--- config.mk ---
export PLATFORM = ihp-sg13g2
export DESIGN_NAME = mul_seq
export DESIGN_NICKNAME = d
export VERILOG_FILES = /design/src/rtl/mul_seq.sv
export SDC_FILE = /design/constraint.sdc
export NUM_CORES = 1
export LEC_CHECK = 0
export BUFFER_PORTS_ARGS = -buffer_cell sg13g2_buf_1
export CORE_ASPECT_RATIO = 2
export CORE_MARGIN = 20
export CORE_UTILIZATION = 50
export DETAILED_ROUTE_END_ITERATION = 10
export HOLD_SLACK_MARGIN = 0.03
export PLACE_DENSITY = 0.77
export SYNTH_ARGS = -nofsm -noshare
export SYNTH_HDL_FRONTEND = slang
export SYNTH_SLANG_ARGS = --single-unit
--- constraint.sdc ---
create_clock -name clk -period 2.74 [get_ports clk]
set_input_delay 0.548 -clock clk [delete_from_list [all_inputs] [get_ports clk]]
set_output_delay 0.548 -clock clk [all_outputs]
set_load 0.1 [all_outputs]
--- src/rtl/mul_seq.sv ---
// Iterative radix-2 shift-add multiplier for the RV32M multiply group (MUL/MULH/MULHSU/MULHU).
// Multiplies operand magnitudes, then applies a final two's-complement sign fix.
module mul_seq #(
   parameter int unsigned WIDTH = 32
) (
   input  logic             clk,
   input  logic             rst_n,
   input  logic             start,
   input  logic             kill,
   input  logic [1:0]       op,
   input  logic [WIDTH-1:0] a,
   input  logic [WIDTH-1:0] b,
   output logic             busy,
   output logic             done,
   output logic [WIDTH-1:0] result
);

   localparam int unsigned CNT_W = $clog2(WIDTH) + 1;
   localparam int unsigned PW    = 2 * WIDTH;

   typedef enum logic [1:0] {
      S_IDLE,
      S_CALC,
      S_FIX,
      S_DONE
   } state_t;

   state_t           state;
   state_t           state_nxt;
   logic [CNT_W-1:0] cnt;
   logic [PW-1:0]    prod;
   logic [WIDTH-1:0] mcand;
   logic [WIDTH-1:0] mplier;
   logic             neg;
   logic [1:0]       op_q;

   logic             a_sgn;
   logic             b_sgn;
   logic [WIDTH-1:0] a_mag;
   logic [WIDTH-1:0] b_mag;
   logic [WIDTH:0]   sum;
   logic [PW-1:0]    prod_fix;
   logic             last;
   logic             accept;

   // Operand magnitudes, partial-sum adder and final sign correction
   always_comb begin
      a_sgn    = ((op == 2'b01) || (op == 2'b10)) && a[WIDTH-1];
      b_sgn    = (op == 2'b01) && b[WIDTH-1];
      a_mag    = a_sgn ? (~a + WIDTH'(1)) : a;
      b_mag    = b_sgn ? (~b + WIDTH'(1)) : b;
      sum      = {1'b0, prod[PW-1:WIDTH]} + (mplier[0] ? {1'b0, mcand} : {(WIDTH+1){1'b0}});
      prod_fix = neg ? (~prod + PW'(1)) : prod;
      last     = (cnt == CNT_W'(WIDTH - 1));
      accept   = start && !kill;
   end

   // State register; busy/done registered from the next state
   always_ff @(posedge clk) begin
      if (!rst_n) begin
         state <= S_IDLE;
         busy  <= 1'b0;
         done  <= 1'b0;
      end else begin
         state <= state_nxt;
         busy  <= (state_nxt != S_IDLE);
         done  <= (state_nxt == S_DONE);
      end
   end

   // Next-state logic; kill wins over any advance
   always_comb begin
      state_nxt = state;
      unique case (state)
         S_IDLE:  if (accept) state_nxt = S_CALC;
         S_CALC:  if (kill) state_nxt = S_IDLE;
                  else if (last) state_nxt = S_FIX;
         S_FIX:   state_nxt = kill ? S_IDLE : S_DONE;
         S_DONE:  state_nxt = S_IDLE;
         default: state_nxt = S_IDLE;
      endcase
   end

   // Datapath: load magnitudes, shift-add iterations, sign fix and word select
   always_ff @(posedge clk) begin
      if (!rst_n) begin
         cnt    <= '0;
         prod   <= '0;
         mcand  <= '0;
         mplier <= '0;
         neg    <= 1'b0;
         op_q   <= 2'b00;
         result <= '0;
      end else begin
         unique case (state)
            S_IDLE: begin
               if (accept) begin
                  op_q   <= op;
                  mcand  <= a_mag;
                  mplier <= b_mag;
                  neg    <= a_sgn ^ b_sgn;
                  prod   <= '0;
                  cnt    <= '0;
               end
            end
            S_CALC: begin
               if (!kill) begin
                  prod   <= {sum, prod[WIDTH-1:1]};
                  mplier <= mplier >> 1;
                  cnt    <= cnt + CNT_W'(1);
               end
            end
            S_FIX: begin
               if (!kill) begin
                  prod   <= prod_fix;
                  result <= (op_q == 2'b00) ? prod_fix[WIDTH-1:0] : prod_fix[PW-1:WIDTH];
               end
            end
            default: ;
         endcase
      end
   end

endmodule

Word-level counts from Yosys, hierarchy flattened --
Index checks and enable logic that the tools add are counted.
Word-level totals: register bits after elaboration 173, bits in latches 0, bits in writable memories 0, bits in read-only memories 0, bits of input ports 70, output and inout bits 34, word-level logic and storage cells 64, memories kept 0
Cells by class: add/sub/neg operators 5, multipliers 0, divide/modulo/power cells 0, order comparisons 0, equality and inequality tests 10, shift operators 0, mux-type cells 20, bitwise operators 5, reduce and logical (&&, ||, !) cells 14
Operators with widths (number):
- $mux 64 | 4
- $mux 32 | 6
- $pmux 64 s3 | 1
- $add 32x1->32 const B | 2
- $add 64x1->64 const B | 1
- $not 32->32 | 2
- $not 64->64 | 1
- $pmux 32 s2 | 1
- $add 32x32->33 | 1
- $mux 6 | 2
- $pmux 6 s2 | 1
- $eq 2x2->1 const B | 4
- $mux 2 | 4
- $pmux 2 s4 | 1
- $add 6x1->6 const B | 1
- $eq 6x5->1 const B | 1
- $ne 2x2->1 const B | 3
- $eq 2x1->1 const B | 2
- $logic_not 2->1 | 2
- $reduce_and 2->1 | 2
- $reduce_and 4->1 | 1
- $reduce_bool 2->1 | 2
- $logic_and 1x1->1 | 3
- $reduce_and 3->1 | 1
- other kinds (5) | 5

Longest topological paths before layout --
Gate-level depths: netlist of run 1.
depth in word-level cells 5, gate-level depth with buffers 17, gate-level depth less buffers 12

Worst setup path before layout of run 1 --
OpenSTA, ideal clock, no wires.
kind input to register, start point input a[0], end point register mcand[30], library setup time 130 ps, arrival time 2291 ps, required time 2610 ps, slack 320 ps, cell stages on the path 14, path buffers 2, cell sequence buf_2 > or4_1 > buf_2 > or4_1 > nor4_2 > nand4_1 > nor4_2 > nand4_1 > nor3_2 > nand3b_1 > o21ai_1 > xnor2_1 > nor2_1 > nor3_1
Between the ends: longest elaborated chain between the ends 3
Ends and longest elaborated chain:
- start, declared | line 11 | input logic [WIDTH-1:0] a,
- $not 32->32 | line 50 | a_mag = a_sgn ? (~a + WIDTH'(1)) : a;
- $add 32x1->32 | line 50
- $mux 32 | line 50
- end signal, assigned | line 99 | mcand <= a_mag;
- end, declared | line 32 | logic [WIDTH-1:0] mcand;
Every way passes these cells. A chain may end at the register's enable or synchronous reset.

Final worst setup path of run 1 --
start point register prod[1], end point register result[24]
Between the ends: longest elaborated chain between the ends 4
Ends and longest elaborated chain:
- start, declared | line 31 | logic [PW-1:0] prod;
- start signal, assigned | line 108 | prod <= {sum, prod[WIDTH-1:1]};
- start signal, assigned | line 115 | prod <= prod_fix;
- $not 64->64 | line 53 | prod_fix = neg ? (~prod + PW'(1)) : prod;
- $add 64x1->64 | line 53
- $mux 64 | line 53
- $mux 32 | line 116 | result <= (op_q == 2'b00) ? prod_fix[WIDTH-1:0] : prod_fix[PW-1:WIDTH];
- end signal, assigned | line 116
- end, declared | line 15 | output logic [WIDTH-1:0] result
Every way passes these cells.

==> results of run 1 <==
[layer usage]
layer	wire length (um)	share of wire	vias to the layer above	global-route usage
Metal1	-	-	7308	-
Metal2	30900	0.54	6510	0.300
Metal4	5960	0.10	2	0.0135
Metal5	2	0.000035	-	0
Metal3	20400	0.36	712	0.130
[power groups by stage]
stage	clock (W)	combinational [W]	sequential, W
after floorplan	0	0.000587	0.00360
after global placement	0	0.000706	0.00366
after detailed placement	0	0.000723	0.00366
after CTS	0.00364	0.000727	0.00364
after global routing	0.00376	0.000818	0.00365
final	0.00361	0.000738	0.00364
[path summary, 6_finish.rpt]
| kind | from | to | slack [ns] | cells after the start |
|---|---|---|---|---|
| hold / removal | result[21]$_SDFFE_PN0P_ | result[21]$_SDFFE_PN0P_ | 0.28 | 2 |
| setup / recovery | prod[1]$_SDFFE_PN0P_ | result[24]$_SDFFE_PN0P_ | 0.27 | 11 |
| hold reg to reg | result[21]$_SDFFE_PN0P_ | result[21]$_SDFFE_PN0P_ | 0.28 | 2 |
| setup reg to reg | prod[1]$_SDFFE_PN0P_ | result[24]$_SDFFE_PN0P_ | 0.27 | 11 |
[worst min-delay path: cells and delay by family (launching register included)]
kind | cells | cell delay (ns)
and+or+nand+nor | 1 | 0.04
AOI/OAI and AO/OA | 1 | 0.04
DFF | 1 | 0.17
[logic make-up (layout without fill, tap and decap cells)]
kind of cell    Yosys count  in the layout  share of synthesized area
compound gates          496            496                      0.196
other cells               1            173                   0.000284
mux                       5              5                    0.00355
flops                   173            173                      0.332
xor+xnor                179            179                      0.102
simple gates            836            836                      0.276
buf+inv                 323            433                     0.0901
[layout by cell type, fill, tap and decap left out, drive strengths merged, types with 8 or more instances in the layout]
master,instances
buf,358
nor2,251
nand2,214
o21ai,212
dfrbpq,173
tiehi,173
a21oi,156
nor3,119
xnor2,110
inv,75
xor2,69
a221oi,57
nand3,46
a22oi,45
and2,36
or2,33
nor2b,30
nand2b,28
a21o,26
nor4,20
and3,18
or3,12
nand3b,11
nand4,9
or4,8
[area by class of cell]
class                      count  share of cell area
multi-input combinational   1516               0.502
sequential                   173               0.289
timing repair buffer         309              0.0767
clock buffer                  49              0.0757
tie                          173              0.0428
inverter                      62              0.0115
clock inverter                13             0.00241
[flip-flops by register name, summed over array words and instances (netlist names)]
register and count:
op_q 2, prod 64, busy 1, state 2, result 32, cnt 6, mplier 32, mcand 32
neg 1, done 1
[stage by stage]
| stage | instances | total power (W) | hold slack [ns] |
|---|---|---|---|
| 2_1_floorplan | 2185 | 0.00418 | 0.277 |
| 3_3_place_gp | 2233 | 0.00436 | 0.275 |
| 3_5_place_dp | 2233 | 0.00439 | 0.280 |
| 4_1_cts | 2295 | 0.00801 | 0.286 |
| 5_1_grt | 2295 | 0.00822 | 0.296 |
| 6_report | 2295 | 0.00798 | 0.280 |
==> results.toml, run 1 <==
[status]
status = "finished with violations"
violations = "max-fanout violations"

[layout]
multi_input_area_mm2 = 0.0147
antenna_cells = 0
utilization = 0.587
nets = 2354
fin_area_mm2 = 0.0294
layout-drive-gt1-share = 0.0275
nFillCells = 2802
area_growth_pct = 15.0
register_area_mm2 = 0.00848

[placed_design]
placed_area_mm2 = 0.0271
io_buffers = 103
dpl_worst_slack_ns = -0.0165
gp_congestion = 0.525
hpwl_um = 46400

[global_routing]
grt_pass1_vias = 13400
grt_usage = 0.106
grt_max_degree = 17
grt_pass1_wl_um = 88600
antenna_found_initial = 0
grt-ovfl-total = 0

[die]
die_y_um = 360
dieWidth_um = 200
fp-row-count = 83
die_area_mm2 = 0.0718
design.core.area_mm2 = 0.0500
taps = 0
start_util = 0.511
pin_count = 104

[power_and_ir_drop]
seqPwrFrac = 0.456
power.share.combinational = 0.092
power.leakage_nw = 1430
powerDensity_mw_per_mm2 = 272
p_int_w = 0.00642
clkPwrFrac = 0.452
switching_share = 0.195
p_switching_w = 0.00156
ir_worst_vdd_mv = 7.89

[worst_setup_path]
critPathKind = "reg -> reg"
worstPathCellList = "or4_1 > nor4_2 > nand4_1 > nor4_2 > nand3_1 > buf_1 > nand2b_1 > o21ai_1 > xnor2_1 > a221oi_1 > nor2_1"
slowest_delay_ns = 0.27
crit_path_end_kind = "flop"
worstPathRequired_ns = 2.92
cp_slowest_cell = "or4_1"
start_kind = "flop"
cp_top_family = "simple AND/OR/NAND/NOR gates"
worstPathMaxFanout = 8
worstPathArrival_ns = 2.64
path_common_cell = "nor4_2"
crit_buf_inv = 1

[yosys]
synth.avg_cell_area_um2 = 12.7
synth_common_cells = "nor2_1, buf_1, nand2_1, o21ai_1, dfrbpq_1"
synth_seq_cells = 173
synth.largest_area_cell = "dfrbpq_1"
netlist.area_leader.share = 0.332
synth_warnings = 1
synth_flop_cell = "dfrbpq_1"
synth.most_common_cell = "nor2_1"
syn_inst = 2013
yosysUniqueCellTypes = 33
synthesis.area_mm2 = 0.0255
synth_area_leaders = "dfrbpq_1, o21ai_1, nor2_1, buf_1, xnor2_1"
synth_seq_area_share = 0.332

[route]
wire_per_inst_um = 25.0
wl_um = 57300
antenna_left = 0
drc_errors = 0
via_per_inst = 6.33
route.vias.total = 14500
dr.pass1.iters = 5
drt_iter0_drc = 1248

[cts]
cts.sinks = 173
cts_resized = 0
cts_hold_buf = 0
cts_buffer_depth = 3
cts_buffers = 49
insertion_delay_ns = 0.30
root_buffer = "buf_16"
cts_htree_levels = 5
postCtsSetupBuffers = 0
cts_tree = "built"
clkSlewWorstSetupHoldPaths_ns = 0.02

[sta]
tightest_slew_ns = 0.589
max_freq_mhz = 405
tns_ns = 0
fin_skew_ns = 0.00819
final_max_slew_viol_count = 0
hold_violations = 0
rsz0062_at_grt = "no"
drv_fanout = 1
min_period_over_period = 0.900
setup_viol = 0
period_needed_ns = 2.47
timing.final.ws_setup_ns = 0.273
relSlewSlack = 0.765

[flow_run]
cap_violations = 0

[hold_path]
hp-class = "reg -> reg"
(Power assumes the default switching activity.)
==> inputs of run 2 (changes only) <==
- PLACE_DENSITY: 0.77 -> 0.81
==> run 2 against run 1 <==
Compared with the run above: the run still ends with max-fanout violations unresolved; first-iteration DRC count grew 12%; total power is essentially flat; worst setup slack worse by 0.042 ns; largest cell class unchanged; highest routed layer unchanged.
==> results.toml, run 2 (synthesis gave the netlist of run 1 again) <==
[status]
status = "finished with violations"
violations = "max-fanout violations"

[global_routing]
grt_max_degree = 17
grt_pass1_vias = 13500
antenna_found_initial = 0
grt-ovfl-total = 0
grt_pass1_wl_um = 90800
grt_usage = 0.109

[die]
start_util = 0.511
pin_count = 104
die_y_um = 360
fp-row-count = 83
design.core.area_mm2 = 0.0500
die_area_mm2 = 0.0718
taps = 0
dieWidth_um = 200

[worst_setup_path]
start_kind = "input pin"
critPathKind = "in -> reg"
rrSetupSlack_ns = 0.24
worstPathMaxFanout = 4
worstPathArrival_ns = 2.67
crit_path_end_kind = "flop"
worstPathRequired_ns = 2.90

[sta]
relSlewSlack = 0.825
fin_skew_ns = 0.0101
drv_fanout = 1
max_freq_mhz = 399
final_max_slew_viol_count = 0
period_needed_ns = 2.51
tightest_slew_ns = 0.439
hold_violations = 0
rsz0062_at_grt = "no"
setup_viol = 0
min_period_over_period = 0.916
tns_ns = 0

[cts]
root_buffer = "buf_16"
cts.sinks = 173
cts_tree = "built"
cts_htree_levels = 5
insertion_delay_ns = 0.30
cts_buffers = 49
cts_hold_buf = 0
cts_resized = 0
clkSlewWorstSetupHoldPaths_ns = 0.02
cts_buffer_depth = 3
postCtsSetupBuffers = 0

[placed_design]
placed_area_mm2 = 0.0271
gp_congestion = 0.523
io_buffers = 103
hpwl_um = 47700
place_inst = 2243

[layout]
layout_commonest_cell = "buf_1"
antenna_cells = 0
nets = 2364
fin_cells = 2305
layout-drive-gt1-share = 0.0282
top_register = "prod"
multi_input_area_mm2 = 0.0147
register_area_mm2 = 0.00848
nFillCells = 2777
area_growth_pct = 15.3
final_cell_mix = "buf_1, nor2_1, nand2_1"
fin_area_mm2 = 0.0294
largest_reg_flops = 64

[route]
wire_per_inst_um = 25.5
route.vias.total = 14900
dr.pass1.iters = 5
wl_um = 58700
via_per_inst = 6.48
drc_errors = 0
antenna_left = 0
drt_iter0_drc = 1400

[power_and_ir_drop]
ir_worst_vdd_mv = 7.83
powerDensity_mw_per_mm2 = 271
power.leakage_nw = 1420
total_power_w = 0.00799

[flow_run]
cap_violations = 0

[hold_path]
hp-class = "reg -> reg"
-- run 2: cell count changes in the layout (fill, tap and decap cells not counted), sizes merged --
cell	delta
buf	+10
-- run 2: path summary, 6_finish.rpt --
| path | from | end | depth (start not counted) |
|---|---|---|---|
| setup reg to reg | mplier[0]$_SDFFE_PN0P_ | prod[62]$_SDFFE_PN0P_ | 14 |
| hold reg to reg | result[18]$_SDFFE_PN0P_ | result[18]$_SDFFE_PN0P_ | 2 |
| setup / recovery | a[1] | mcand[30]$_SDFFE_PN0P_ | 13 |
| hold / removal | result[18]$_SDFFE_PN0P_ | result[18]$_SDFFE_PN0P_ | 2 |
-- run 2: worst max-delay path, cell delays in order --
cell      delay [ns]
buf_1           0.09
or4_1           0.22
or4_1           0.21
nor4_2          0.16
nand4_1         0.19
nor4_2          0.16
nand4_1         0.29
nor3_2          0.16
nand3b_1        0.19
o21ai_1         0.19
xnor2_1         0.13
nor2_1          0.06
nor3_1          0.07
-- run 2: where the power goes --
part	internal, W	total, W	switching, W
Clock	0.00260	0.00360	0.000998
Sequential	0.00356	0.00364	0.0000826
Combinational	0.000267	0.000747	0.000479
Total	0.00643	0.00799	0.00156
-- run 2: layer usage --
metal   track usage  share of wire  vias up  routed length, um
Metal5            0        0.00029        -                 17
Metal2        0.312           0.52     6672              30800
Metal4       0.0189           0.13        4               7770
Metal3        0.127           0.34      952              20200
Metal1            -              -     7305                  -
-- run 2: metrics by stage --
step | setup WS [ns] | hold WS (ns) | utilization
2_1_floorplan | 0.320 | 0.277 | -
3_3_place_gp | 0.0495 | 0.275 | 0.543
3_5_place_dp | -0.0662 | 0.280 | 0.543
4_1_cts | 0.257 | 0.286 | 0.589
5_1_grt | 0.0947 | 0.297 | 0.589
6_report | 0.231 | 0.280 | 0.589
-- run 2: area by class of cell --
cell class,count,share of cell area
sequential,173,0.288
tie,173,0.0426
timing repair buffer,319,0.0794
multi-input combinational,1516,0.501
clock inverter,13,0.00240
inverter,62,0.0115
clock buffer,49,0.0755
==> inputs of run 3 (changes only) <==
- CAP_MARGIN: unset -> 20
- CORE_UTILIZATION: 50 -> 36
- CTS_BUF_LIST: unset -> sg13g2_buf_4 sg13g2_buf_8 sg13g2_buf_16
- PLACE_DENSITY: 0.81 -> 0.64
==> run 3 against run 2 <==
Compared with the run above: flip-flop and latch count stayed put; the flow still finishes with violations (max-fanout violations); critical path type is now reg -> reg; worst hold slack gained 0.00085 ns; critical endpoint is now prod[53]$_SDFFE_PN0P_; critical path depth stayed put.
==> results.toml, run 3 (synthesis gave the netlist of run 1 again) <==
[die]
die_y_um = 417
design.core.area_mm2 = 0.0695
dieWidth_um = 228
start_util = 0.367
taps = 0
pin_count = 104
die_area_mm2 = 0.0951
fp-row-count = 98

[worst_setup_path]
start_kind = "flop"
crit_path_end_kind = "flop"
worstPathCellList = "buf_4 > a21oi_1 > nor4_1 > a21o_1 > a221oi_1 > buf_1 > o21ai_1 > a21oi_1 > o21ai_1 > a22oi_1 > xor2_1 > a221oi_1 > nor2_1"
worstPathMaxFanout = 8
worstPathArrival_ns = 2.64
slowest_delay_ns = 0.32
cp_slowest_cell = "dfrbpq_1"
critPathKind = "reg -> reg"
worstPathRequired_ns = 2.91

[hold_path]
hp-class = "reg -> reg"

[layout]
layout_commonest_cell = "buf_1"
layout-drive-gt1-share = 0.0290
top_register = "prod"
fin_cells = 2311
nets = 2370
antenna_cells = 0
final_cell_mix = "buf_1, nor2_1, nand2_1"
largest_reg_flops = 64
area_growth_pct = 15.5
nFillCells = 4462

[sta]
final_max_slew_viol_count = 0
setup_viol = 0
max_freq_mhz = 406
hold_violations = 0
min_period_over_period = 0.900
fin_skew_ns = 0.0178
period_needed_ns = 2.47
drv_fanout = 1
relSlewSlack = 0.814
tightest_slew_ns = 0.466
rsz0062_at_grt = "no"
tns_ns = 0

[cts]
cts_hold_buf = 0
cts_htree_levels = 5
cts_tree = "built"
cts.sinks = 173
cts_buffer_depth = 3
root_buffer = "buf_16"
cts_resized = 0
clkSlewWorstSetupHoldPaths_ns = 0.02
insertion_delay_ns = 0.31
postCtsSetupBuffers = 0
cts_buffers = 49

[placed_design]
place_inst = 2249
gp_congestion = 0.536
hpwl_um = 50800
io_buffers = 103

[power_and_ir_drop]
power.share.combinational = 0.094
p_switching_w = 0.00158
seqPwrFrac = 0.455
switching_share = 0.197
clkPwrFrac = 0.452
ir_worst_vdd_mv = 12.9
power.leakage_nw = 2610
powerDensity_mw_per_mm2 = 272
p_int_w = 0.00643

[global_routing]
grt_pass1_wl_um = 94000
grt-ovfl-total = 0
grt_usage = 0.0856
grt_max_degree = 17
grt_pass1_vias = 13700
antenna_found_initial = 0

[route]
route.vias.total = 14500
drc_errors = 0
wl_um = 61500
dr.pass1.iters = 4
wire_per_inst_um = 26.6
via_per_inst = 6.27
antenna_left = 0
drt_iter0_drc = 1125

[status]
status = "finished with violations"
violations = "max-fanout violations"

[flow_run]
cap_violations = 0
[run 3: cell types whose count changed in the layout (fill, tap and decap cells not counted)]
cell   previous run  this run
buf_2             5         7
buf_1           312       316
[run 3: final timing paths]
check                                               end  depth (start not counted)                     from  slack, ns
worst min register to register  result[31]$_SDFFE_PN0P_                          2  result[31]$_SDFFE_PN0P_       0.28
worst max-delay path              prod[53]$_SDFFE_PN0P_                         13   mplier[0]$_SDFFE_PN0P_       0.27
worst min-delay path            result[31]$_SDFFE_PN0P_                          2  result[31]$_SDFFE_PN0P_       0.28
worst max register to register    prod[53]$_SDFFE_PN0P_                         13   mplier[0]$_SDFFE_PN0P_       0.27
[run 3: per-stage QoR]
step	hold slack [ns]	total power [W]	util	cell area, um2	setup WS (ns)
after floorplan	0.277	0.00418	-	26800	0.320
after global placement	0.276	0.00439	0.391	27200	0.0689
after detailed placement	0.278	0.00440	0.391	27200	0.0846
after CTS	0.284	0.00804	0.424	29500	0.260
after global routing	0.296	0.00827	0.424	29500	0.0654
final	0.281	0.00801	0.424	29500	0.274
[run 3: critical path: cells and delay by family, from the launching register on]
kind | cells | cell delay [ns]
buffers and inverters | 2 | 0.36
DFF | 1 | 0.32
xor gates and xnor gates | 1 | 0.11
and+or+nand+nor | 2 | 0.27
AOI/OAI and AO/OA | 8 | 1.26
[run 3: power by group through the flow]
stage	logic (W)	clock network [W]	registers, W
global placement	0.000725	0	0.00366
CTS	0.000743	0.00366	0.00364
global route	0.000837	0.00378	0.00365
finish	0.000750	0.00362	0.00364
detailed placement	0.000740	0	0.00367
floorplan	0.000587	0	0.00360
[run 3: area by class of cell]
class	instances	area (um2)	share of cell area
Clock buffer	49	2220	0.0754
Sequential cell	173	8480	0.287
Inverter	62	337	0.0114
Tie cell	173	1260	0.0426
Clock inverter	13	70.8	0.00240
Timing Repair Buffer	325	2390	0.0809
Multi-Input combinational cell	1516	14700	0.500
[run 3: routing by layer]
metal   vias up  share of wire  track usage  routed length (um)
Metal2     6537           0.56        0.242               34100
Metal1     7308              -            -                   -
Metal5        -              0            0                   0
Metal3      646           0.35        0.104               21600
Metal4        0          0.093       0.0116                5720
